## src/rtl/fir_pkg.sv

```systemverilog
// rtl/fir_pkg.sv - shared widths and saturation helper for the fir_filter output chain
//
// Purpose: default sample widths shared with fir_filter, the output clamp limits
//          and a signed clamp function used by the conditioner.
// Contents: FIR_IN_W, FIR_OUT_W, SAT_MAX, SAT_MIN, sat_clip().
package fir_pkg;

  localparam int FIR_IN_W  = 16;
  localparam int FIR_OUT_W = 8;
  localparam int SAT_MAX   = 2 ** (FIR_OUT_W - 1) - 1;
  localparam int SAT_MIN   = -(2 ** (FIR_OUT_W - 1));

  // Clamp a signed value into [lo, hi]; callers detect clipping by
  // comparing the result against the input.
  function automatic int sat_clip(input int v, input int lo, input int hi);
    if (v > hi) begin
      return hi;
    end else if (v < lo) begin
      return lo;
    end
    return v;
  endfunction

endpackage

```

## src/rtl/sync_fifo.sv

```systemverilog
// rtl/sync_fifo.sv - first-word-fall-through synchronous FIFO
//
// Purpose: small FWFT FIFO with full/empty/count; rd_data_o always shows the head.
// Ports:
//   clk_i      clock (rising edge)
//   reset_i    synchronous active-high reset, empties the FIFO
//   wr_en_i    push request; ignored when full unless a pop happens the same cycle
//   wr_data_i  data to push
//   rd_en_i    pop request; ignored when empty
//   rd_data_o  head entry (stale when empty)
//   full_o     count == DEPTH
//   empty_o    count == 0
//   count_o    number of stored entries
module sync_fifo #(
  parameter int WIDTH = 8,
  parameter int DEPTH = 4
) (
  input  logic                     clk_i,
  input  logic                     reset_i,
  input  logic                     wr_en_i,
  input  logic [WIDTH-1:0]         wr_data_i,
  input  logic                     rd_en_i,
  output logic [WIDTH-1:0]         rd_data_o,
  output logic                     full_o,
  output logic                     empty_o,
  output logic [$clog2(DEPTH):0]   count_o
);

  localparam int AW = $clog2(DEPTH);

  logic [WIDTH-1:0] mem_q [DEPTH];
  logic [AW-1:0]    wr_ptr_q, wr_ptr_d;
  logic [AW-1:0]    rd_ptr_q, rd_ptr_d;
  logic [AW:0]      count_q, count_d;
  logic             do_wr, do_rd;

  assign full_o    = (count_q == (AW+1)'(DEPTH));
  assign empty_o   = (count_q == '0);
  assign count_o   = count_q;
  assign rd_data_o = mem_q[rd_ptr_q];

  // A pop frees the slot in the same cycle, so a full FIFO may still accept
  // a push when it is popped simultaneously.
  assign do_rd = rd_en_i && !empty_o;
  assign do_wr = wr_en_i && (!full_o || do_rd);

  always_comb begin
    wr_ptr_d = wr_ptr_q;
    rd_ptr_d = rd_ptr_q;
    count_d  = count_q;
    if (do_wr) wr_ptr_d = wr_ptr_q + 1'b1;
    if (do_rd) rd_ptr_d = rd_ptr_q + 1'b1;
    case ({do_wr, do_rd})
      2'b10:   count_d = count_q + 1'b1;
      2'b01:   count_d = count_q - 1'b1;
      default: count_d = count_q;
    endcase
  end

  always_ff @(posedge clk_i) begin
    if (reset_i) begin
      wr_ptr_q <= '0;
      rd_ptr_q <= '0;
      count_q  <= '0;
    end else begin
      wr_ptr_q <= wr_ptr_d;
      rd_ptr_q <= rd_ptr_d;
      count_q  <= count_d;
    end
  end

  // Storage needs no reset: entries are only visible once counted.
  always_ff @(posedge clk_i) begin
    if (do_wr && !reset_i) begin
      mem_q[wr_ptr_q] <= wr_data_i;
    end
  end

endmodule

```

## src/rtl/fir_output_conditioner.sv

```systemverilog
// rtl/fir_output_conditioner.sv - round, saturate, decimate and buffer fir_filter output
//
// Purpose: takes the full-precision fir_filter sample stream, keeps 1 of every
//          DECIM valid samples, rounds half-up by SHIFT bits, saturates to OUT_W
//          and presents results from a FWFT FIFO on a valid/ready interface.
// Ports:
//   clk         clock (rising edge)
//   reset       synchronous active-high reset, flushes everything
//   y_in        signed input sample
//   in_valid    y_in valid this cycle
//   out_data    signed conditioned sample (FIFO head, holds last value when empty)
//   out_valid   out_data valid
//   out_ready   consumer accepts
//   overflow    sticky: a kept sample was dropped on a full FIFO
//   clip_count  number of saturated kept samples, holds at 16'hFFFF
module fir_output_conditioner
  import fir_pkg::*;
#(
  parameter int IN_W       = FIR_IN_W,
  parameter int OUT_W      = FIR_OUT_W,
  parameter int SHIFT      = 4,
  parameter int DECIM      = 2,
  parameter int FIFO_DEPTH = 4
) (
  input  logic              clk,
  input  logic              reset,
  input  logic [IN_W-1:0]   y_in,
  input  logic              in_valid,
  output logic [OUT_W-1:0]  out_data,
  output logic              out_valid,
  input  logic              out_ready,
  output logic              overflow,
  output logic [15:0]       clip_count
);

  localparam int PW = (DECIM > 1) ? $clog2(DECIM) : 1;
  localparam int CW = $clog2(FIFO_DEPTH) + 1;
  localparam int LO = -(2 ** (OUT_W - 1));
  localparam int HI = 2 ** (OUT_W - 1) - 1;

  logic [PW-1:0]       phase_q, phase_d;
  logic [OUT_W-1:0]    pipe_q, pipe_d;
  logic                pipe_valid_q, pipe_valid_d;
  logic [15:0]         clip_q, clip_d;
  logic                ovf_q, ovf_d;
  logic [OUT_W-1:0]    last_q, last_d;

  logic signed [IN_W:0] sum, rnd;
  int                   rnd_i, sat_i;
  logic                 keep, clipped, pop;

  logic [OUT_W-1:0]     fifo_rd_data;
  logic                 fifo_full, fifo_empty;
  logic [CW-1:0]        fifo_count;

  // One extra bit of headroom so the rounding offset cannot wrap the
  // largest positive input.
  always_comb begin
    sum     = $signed({y_in[IN_W-1], y_in}) + $signed((IN_W+1)'(2 ** (SHIFT - 1)));
    rnd     = sum >>> SHIFT;
    rnd_i   = int'(rnd);
    sat_i   = sat_clip(rnd_i, LO, HI);
    clipped = (sat_i != rnd_i);
  end

  assign keep      = in_valid && (phase_q == '0);
  assign out_valid = (fifo_count != '0);
  assign pop       = out_valid && out_ready;
  assign out_data  = fifo_empty ? last_q : fifo_rd_data;
  assign overflow  = ovf_q;
  assign clip_count = clip_q;

  always_comb begin
    phase_d      = phase_q;
    pipe_d       = pipe_q;
    pipe_valid_d = keep;
    clip_d       = clip_q;
    ovf_d        = ovf_q;
    last_d       = last_q;
    if (in_valid) begin
      phase_d = (phase_q == PW'(DECIM - 1)) ? '0 : phase_q + 1'b1;
    end
    if (keep) begin
      pipe_d = OUT_W'(sat_i);
      if (clipped && (clip_q != 16'hFFFF)) clip_d = clip_q + 16'd1;
    end
    // The FIFO refuses the push itself; here we only record the loss.
    if (pipe_valid_q && fifo_full && !pop) ovf_d = 1'b1;
    // Remember the head so out_data can hold it once the FIFO drains.
    if (!fifo_empty) last_d = fifo_rd_data;
  end

  always_ff @(posedge clk) begin
    if (reset) begin
      phase_q      <= '0;
      pipe_q       <= '0;
      pipe_valid_q <= 1'b0;
      clip_q       <= '0;
      ovf_q        <= 1'b0;
      last_q       <= '0;
    end else begin
      phase_q      <= phase_d;
      pipe_q       <= pipe_d;
      pipe_valid_q <= pipe_valid_d;
      clip_q       <= clip_d;
      ovf_q        <= ovf_d;
      last_q       <= last_d;
    end
  end

  sync_fifo #(
    .WIDTH (OUT_W),
    .DEPTH (FIFO_DEPTH)
  ) u_fifo (
    .clk_i     (clk),
    .reset_i   (reset),
    .wr_en_i   (pipe_valid_q),
    .wr_data_i (pipe_q),
    .rd_en_i   (pop),
    .rd_data_o (fifo_rd_data),
    .full_o    (fifo_full),
    .empty_o   (fifo_empty),
    .count_o   (fifo_count)
  );

endmodule

```

## config.mk

```make
export PLATFORM = asap7
export DESIGN_NAME = fir_output_conditioner
export DESIGN_NICKNAME = d
export VERILOG_FILES = /design/src/rtl/fir_pkg.sv /design/src/rtl/sync_fifo.sv /design/src/rtl/fir_output_conditioner.sv
export SDC_FILE = /design/constraint.sdc
export NUM_CORES = 1
export LEC_CHECK = 0
export ABC_CLOCK_PERIOD_IN_PS = 415
export BUFFER_PORTS_ARGS = -buffer_cell BUFx2_ASAP7_75t_R
export CORE_ASPECT_RATIO = 1.5
export CORE_UTILIZATION = 53
export CORNER = WC
export CTS_CLUSTER_SIZE = 10
export DETAILED_ROUTE_END_ITERATION = 8
export HOLD_SLACK_MARGIN = 5.0
export PLACE_DENSITY = 0.75
export SLEW_MARGIN = 5
export SYNTH_ARGS = -nofsm -noshare
export SYNTH_HDL_FRONTEND = slang
export SYNTH_SLANG_ARGS = --single-unit
export TNS_END_PERCENT = 20
```

## constraint.sdc

```tcl
# times in ps, capacitances in fF
create_clock -name clk -period 415 [get_ports clk]
set_input_delay 0 -clock clk [delete_from_list [all_inputs] [get_ports clk]]
set_output_delay 0 -clock clk [all_outputs]
set_load 1 [all_outputs]
```

---- Yosys cells after proc, flatten, opt, wreduce, memory -nomap -nowiden ----
Memories as Yosys holds them, arrays and structs flattened. A register that Yosys moved wholly into a read port is not among the register bits.
Cells that the tools add are included.
word-level totals
  register bits after elaboration ......... 42
  input port bits ......................... 20
  logic and storage cells ................. 54
  bits in writable memories ............... 32
  output and inout bits ................... 26
  memories kept ........................... 1
operators by class
  equal/unequal tests ..................... 5
  $add $sub $neg .......................... 7
  reduce and logical (&&, ||, !) cells .... 17
  multiplexer cells ....................... 12
  bitwise operators ....................... 1
  order comparisons ....................... 2
memories
  memory        depth  width  rd ports  clocked after Yosys merged registers in  write ports  RTL line         text
  u_fifo.mem_q  4      8      1         1                                        1            sync_fifo.sv:31  logic [WIDTH-1:0] mem_q [DEPTH];
operator list
  kind                   number
  $mux 32                3
  $ne 32x13->1           1
  $add 16x5->17 const B  1
  $add 16x1->16 const B  1
  $ne 16x16->1 const B   1
  $gt 13x8->1 const B    1
  $lt 13x8->1 const B    1
  $logic_and 1x1->1      8
  $mux 8                 1
  $pmux 3 s2             1
  $mux 1                 5
  $add 2x1->2 const B    2
  $logic_not 1->1        4
  $mux 2                 2
  $add 3x1->3 const B    1
  $eq 3x3->1 const B     1
  $logic_not 3->1        1
  $reduce_bool 3->1      1
  $sub 3x1->3 const B    1
  $eq 2x1->1 const B     1
  $eq 2x2->1 const B     1
  $reduce_and 2->1       1
  $reduce_bool 2->1      1
  $add 1x1->1 const B    1
  2 further kinds        2

---- Logic depth before layout (Yosys ltp) ----
Gate-level depths: netlist of run 1.
  depth in word-level cells ............... 8
  depth in mapped cells ................... 8
  mapped depth without buffers ............ 5

---- Cells and area by module ----
Synthesis of run 1 repeated with hierarchy kept, for this count alone.
second synthesis, totals
  cell total of the unflattened synthesis .. 487
  area, all modules ....................... 60.405 um2
by module, submodules not included
  module                  times used  area each (um2)  sequential area each (um2)  cells an instance
  sync_fifo               1           30.793           11.956                      249
  fir_output_conditioner  1           29.612           10.206                      238

---- Least setup slack after synthesis of run 1 ----
Ideal clock, no wire load.
  path kind ............................... reg2reg
  from .................................... register clip_q[1], in the netlist clip_count[1]
  to ...................................... register clip_q[11], in the netlist clip_count[11]
  clock period less this slack ............ 475.3 ps
  path buffers ............................ 2
  required time ........................... 387.4 ps
  arrival time ............................ 447.7 ps
  setup slack ............................. -60.3 ps
  library setup time ...................... 27.6 ps
  stages on the path, launching flop included .. 8
  cells stage by stage .................... DFFHQNx1 > OR5x1 > BUFx6f > OR3x1 > NOR3x1 > OR4x1 > OA211x2 > BUFx2
on the way
  word-level cells in the longest chain between the ends .. 3
  elaborated cells on any way between the ends .. 4
  those cells by class .................... add/sub (1); eq/ne (1); reduce/logical (2)
RTL lines
  what                                                                   RTL line                       text
  start: declaration                                                     fir_output_conditioner.sv:44   logic [15:0] clip_q, clip_d;
  start signal: assignment                                               fir_output_conditioner.sv:105  clip_q <= clip_d;
  parallel branches: the longest is 3 deep, another holds $add 16x1->16  -
Several ways; the timed one is not identified.
A chain may end at the register's enable or synchronous reset.

---- Worst setup path after layout of run 1 ----
  from .................................... register clip_q[12], in the netlist clip_count[12]
  to ...................................... register clip_q[9], in the netlist clip_count[9]
on the way
  word-level cells in the longest chain between the ends .. 3
RTL lines
  what                        RTL line                      text
  $ne 16x16->1                fir_output_conditioner.sv:85  if (clipped && (clip_q != 16'hFFFF)) clip_d = clip_q + 16'd1;
  $logic_and 1x1->1           fir_output_conditioner.sv:85
  $reduce_and 2->1 (no line)  -
No other way between the ends.

==> qor.txt, run 1 <==
RR Startpoint: clip_count[12]$_SDFFE_PP0P_
Period utilization: 102%
Clk sinks: 76
TritonCTS clock tree: built
Busiest grt layer: M3
M4 routed WL: 59 um
Max cap viols: 0
RR Endpoint: clip_count[9]$_SDFFE_PP0P_
Setup TNS: -9.61 ps
Drt total wl: 1.03 mm
Hold WC Path Type: in2reg
Clk buf depth: 2
Hold Crit Depth: 5
GRT M3 Usage: 19.4%
Setup CP Type: reg2reg
IO Count: 46
Largest net degree at the start of global routing: 33
M2 Use GR: 16.1%
Mapped Area: 57.2 um^2
Max FO, Critical Path: 4
Routed WL per cell: 1.66 um
Flop and latch count out of synthesis: 76
Via count: 3989
Slew Limit Fails: 0
Later-pin clock latency in the skew report: 91 ps
Setup violators final: 3
Sequential cell area: 22.2 um^2
Failing checks: setup timing
H-tree depth: 3
DR WL M3: 557 um
Multi-input logic area: 30.5 um^2
Startpoint types: flip-flop
Grt M4 use: 2.51%
Overall Global Routing Usage: 8.56%
Pleak: 830 nW
Fin crit period: 422 ps
First-pass GRT wire length: 1.72 mm
Worst slack, placed: -11.8 ps
Via/cell ratio: 6.45
Max IR drop VDD: 1730 uV
Diodes inserted: 0
Outcome: finished with violations
Slew @ Worst Pin: 186 ps
Critical Path End Type: flip-flop
FP Rows: 46
Fill cells: 575
Wl on M2: 371 um
DRC Markers: 0
Arrival time at the worst endpoint: 492 ps
Inserted Clock Buffers: 9
Synth cell types: 27
Min-Delay Startpoint: y_in[11]
Syn nets: 462
Starting density of the core: 54.7%
Hold WS: 13.7 ps
Overall Power: 404 uW
Root buf cell: BUFx4
R2R cell count: 6
GRT overflow: 0
Post-synthesis cell count: 442
Routed Antenna Nets: 0
DP Wirelength: 786 um
RSZ-0062 raised after global routing: true
Layout cell share with drive strength beyond 1: 44.5%
Placer Congestion: 0.542
Seq/Total Area, Yosys: 38.8%
Drt first-iter violations: 62
R2R Setup Slk: -7 ps
Synth warn: 1
Area Growth Syn to Fin: 16.1%
Hold Path End: pipe_q[7]$_SDFFE_PP0P_
Post-synth ARST share: 0%
Peak Freq: 2370 MHz
DR pass1 iterations: 4
Final worst slack: -7.00 ps
IO buf count: 42
Top FF cell, synth: DFFHQNx1
CP required: 485 ps
Power per cell area: 6080 nW/um^2
Die area: 154 um^2
Clock-pin slew on the worst setup and hold paths: 36 ps
Syn Area/Cell: 0.129 um^2
Setup Skew: 6.11 ps
Vias in the first global route: 3939
Chip width: 10.5 um
Final hold vios: 0
Core outline area: 105 um^2
Post-Layout Cell Count: 618
Cells after DPL: 583
Nets@finish: 541
Chip Height: 14.7 um
Worst slew margin: 41.8%
## worst max path at each step
stage                                startpoint                     endpoint  slack (ps)  cells after the start
floorplan            clip_count[1]$_SDFFE_PP0P_  clip_count[11]$_SDFFE_PP0P_         -60                      7
global placement     clip_count[4]$_SDFFE_PP0P_   clip_count[7]$_SDFFE_PP0P_         -10                      6
detailed placement   clip_count[3]$_SDFFE_PP0P_   clip_count[7]$_SDFFE_PP0P_         -12                      6
CTS                                   flip-flop                  out_data[4]          -2                      6
global route                          flip-flop                  out_data[3]         -16                      6
finish              clip_count[12]$_SDFFE_PP0P_   clip_count[9]$_SDFFE_PP0P_          -7                      6
## cells in the mapped netlist, drive strengths merged (4+ instances only)
cell type  count  area, um^2
INV           52        2.27
AND3          21        1.84
OA21          28        2.86
DFFHQN        76        22.2
AO21          11       0.962
OR5            4       0.467
NAND2         40        3.50
AOI21         21        2.45
AOI211        11        1.92
AND2          38        3.32
AND4           6       0.612
AO31           5        1.17
OA211         31        3.62
NOR2          12        1.05
OR3           21        1.84
OR4           11        1.12
XNOR2          8        1.28
BUF           28        2.27
OAI21          4       0.467
## metal layers
metal,vias to the layer above,share of wire (%)
M2,2132,36
M5,0,3.5
M6,0,0
M7,-,0
M1,1673,-
M3,149,54
M4,35,5.8
## worst max-delay path: stages, from the launching register on
cell and delay (ps):
DFFHQNx1 87, OR5x1 84, OR3x1 62, BUFx3 40
OA211x2 58, NAND2x1 25, AND3x1 45
## where the power goes
| group | leakage (nW) | switching, mW | total (mW) | internal [mW] |
|---|---|---|---|---|
| sequential | 214 | 0.0131 | 0.218 | 0.205 |
| combinational | 593 | 0.0374 | 0.0873 | 0.0493 |
| clock | 22.9 | 0.0576 | 0.0983 | 0.0407 |
| total | 830 | 0.108 | 0.404 | 0.295 |
## through the flow
step / cell area (um^2) / util, %
detailed placement: 63.3 / 60.5
finish: 66.4 / 63.5
floorplan: 57.2 / -
global placement: 63.3 / 60.5
global route: 66.4 / 63.5
CTS: 66.4 / 63.4
## flip-flops by register name, summed over array words and instances (netlist names), named ones only
| register | cells |
|---|---|
| u_fifo.mem_q | 32 |
| clip_count | 16 |
| last_q | 8 |
| pipe_q | 8 |
| u_fifo.count_o | 3 |
| u_fifo.rd_ptr_q | 2 |
| u_fifo.wr_ptr_q | 2 |
| overflow | 1 |
| phase_q | 1 |
| pipe_valid_q | 1 |
## area by class of cell
type	instances	share of cell area (%)
Clock buffer	12	1.78
Clock inverter	4	0.439
Inverter	52	3.45
Multi-Input combinational cell	286	45.9
Sequential cell	76	33.4
Tap cell	92	4.04
Timing Repair Buffer	96	11.0
## cell families (layout without fill, tap and decap cells)
family / count (synthesis) / count (layout) / synth area share, %
AO/OA/AOI/OAI: 114 / 114 / 24.5
XOR/XNOR: 10 / 10 / 2.80
buffers and inverters: 80 / 164 / 7.96
flip-flops: 76 / 76 / 38.8
AND/OR/NAND/NOR: 162 / 162 / 26.0
## cells in the final DEF (no fill, tap or decap), drive strengths merged, types with 4 or more instances in the layout
cell type / Yosys / routed
AO31: 5 / 5
AND4: 6 / 6
AOI21: 21 / 21
AOI211: 11 / 11
OR5: 4 / 4
INV: 52 / 56
OA211: 31 / 31
AND2: 38 / 38
DFFHQN: 76 / 76
OA21: 28 / 28
AND3: 21 / 21
NAND2: 40 / 40
BUF: 28 / 108
OR3: 21 / 21
OAI21: 4 / 4
AO21: 11 / 11
XNOR2: 8 / 8
NOR2: 12 / 12
OR4: 11 / 11
## timing repair
item,CTS,global route
setup buffers,1,0
pin swaps,2,1
endpoints found under the hold margin,20,0
setup endpoints to repair,20,15
cloned,0,0
resized for setup,8,1
hold buffers,18,0
(Power assumes the default switching activity.)
==> run 2, diff against run 1 <==
Settings changed: CELL_PAD_IN_SITES_DETAIL_PLACEMENT set to 1, CELL_PAD_IN_SITES_GLOBAL_PLACEMENT set to 2, CORE_UTILIZATION 53 to 35.
==> qor.txt, run 2 (synthesized netlist as in run 1, its figures left out) <==
Outcome: finished with violations
Failing checks: setup timing
Post-Layout Cell Count: 650
R2R cell count: 6
Power per cell area: 6310 nW/um^2
Peak Freq: 2380 MHz
Later-pin clock latency in the skew report: 92 ps
IO Count: 46
Hold WS: 11.3 ps
Chip Height: 17.7 um
Slew @ Worst Pin: 192 ps
Fin crit period: 420 ps
Cell Chain, Critical Path: BUFx12f -> NAND2x1 -> OA211x2 -> OR3x1 -> OA21x2 -> BUFx2
Chip width: 12.4 um
Critical path endpoint: out_data[5]
Max FO, Critical Path: 32
RR Endpoint: clip_count[8]$_SDFFE_PP0P_
Largest reg by FF count: u_fifo.mem_q
Setup CP Type: reg2out
Drt first-iter violations: 85
Final Instance Area: 68.9 um^2
Worst slew margin: 40.0%
Cells after DPL: 611
Critical Path End Type: output pin
Pleak: 871 nW
Slew Limit Fails: 0
Startpoint types: flip-flop
Placer Congestion: 0.515
GRT overflow: 0
Largest net degree at the start of global routing: 33
Crit path max-delay family: flip-flops
Slowest CP cell: DFFHQNx2
Arrival time at the worst endpoint: 420 ps
FP Rows: 57
Starting density of the core: 35.8%
Placed Area: 64.4 um^2
RR Startpoint: clip_count[4]$_SDFFE_PP0P_
Via count: 4083
Routed Antenna Nets: 0
Hold WC Path Type: in2reg
Nets@finish: 551
CP required: 415 ps
Clk sinks: 76
Setup violators final: 8
Area Growth Syn to Fin: 20.5%
Vias in the first global route: 4160
H-tree depth: 3
Max IR drop VDD: 2450 uV
RSZ-0062 raised after global routing: true
Drt total wl: 1.14 mm
DP Wirelength: 864 um
Slowest stage delay, CP: 94 ps
First-pass GRT wire length: 1.85 mm
Clk buf depth: 2
Commonest cells after routing, fill and taps aside: 92 x BUFx2, 75 x DFFHQNx1, 51 x INVx1, 40 x NAND2x1, 38 x AND2x2
Inserted Clock Buffers: 9
Period utilization: 101%
DRC Markers: 0
Overall Global Routing Usage: 6.50%
Routed WL per cell: 1.75 um
Max cap viols: 0
Via/cell ratio: 6.28
WP buf/inv: 2
Diodes inserted: 0
Root buf cell: BUFx4
Critical Path Stages: 6
Core outline area: 160 um^2
TritonCTS clock tree: built
Layout cell share with drive strength beyond 1: 45.7%
Clock-pin slew on the worst setup and hold paths: 36 ps
Final worst slack: -5.20 ps
IO buf count: 42
DR pass1 iterations: 3
Final hold vios: 0
R2R Setup Slk: -5 ps
Max reg flops: 32
Setup Skew: 5.65 ps
Die area: 220 um^2
Most common cell after layout, fill and taps aside: BUFx2
## run 2: cell count changes in the layout (fill, tap and decap cells not counted)
cell / previous run / this run
BUFx3: 3 / 10
BUFx10: 0 / 4
INVx3: 4 / 1
BUFx6f: 0 / 2
NOR3x2: 0 / 2
BUFx2: 93 / 92
NOR3x1: 3 / 2
## run 2: per-layer routing
layer / part of all wire [%] / up-vias / GRT usage [%] / wire length, um
M5: 2.2 / 0 / 1.75 / 25
M2: 39 / 2238 / 12.9 / 440
M7: 0 / - / 0 / 0
M1: - / 1693 / - / -
M3: 54 / 130 / 14.6 / 609
M6: 0 / 0 / 0 / 0
M4: 5.4 / 22 / 2.18 / 62
## run 2: how the worst min path moves through the flow
stage | from | to | depth (start not counted)
3_5_place_dp | reset | u_fifo.count_o[1]$_SDFFE_PP0P_ | 2
6_report | y_in[6] | pipe_q[2]$_SDFFE_PP0P_ | 5
5_1_grt | y_in[9] | pipe_q[5]$_SDFFE_PP0P_ | 5
3_3_place_gp | reset | u_fifo.count_o[1]$_SDFFE_PP0P_ | 2
4_1_cts | y_in[11] | clip_count[14]$_SDFFE_PP0P_ | 5
2_1_floorplan | in_valid | phase_q$_SDFFE_PP0P_ | 2
## run 2: power by group
part	leakage (nW)	total (mW)	internal, mW	switching, mW
Clock	36.7	0.129	0.0696	0.0591
Sequential	214	0.219	0.205	0.0136
Combinational	620	0.0870	0.0492	0.0372
Total	871	0.434	0.324	0.110
## run 2: cell type report
class | instances | area [um^2]
clock inverter | 1 | 0.0729
fill | 1051 | 90.7
multi-input combinational | 287 | 30.9
tap | 114 | 3.32
clock buffer | 15 | 1.97
sequential | 76 | 22.2
timing repair buffer | 105 | 8.14
inverter | 52 | 2.29
## run 2: worst min-delay path, cell delays in order
cell and delay [ps]:
BUFx2 19, BUFx2 26, XNOR2x2 31, OA211x2 36
AOI211x1 14
## run 2: what timing repair did
action	in CTS	in global routing
hold endpoints to repair	16	0
hold buffers	17	0
cloned	0	1
setup buffers	1	4
setup endpoints to repair	21	21
gates resized for setup	8	4
pin swaps	7	12
## run 2: stage by stage
stage,util [%],power [mW],TNS (ps),worst slack (ps)
4_1_cts,42.6,0.437,-63.7,-10.3
5_1_grt,43.2,0.448,-227,-23.2
3_3_place_gp,40.4,0.309,-23.3,-6.75
2_1_floorplan,-,0.293,-359,-60.3
3_5_place_dp,40.4,0.310,-89.0,-13.9
6_report,43.2,0.434,-26.8,-5.20
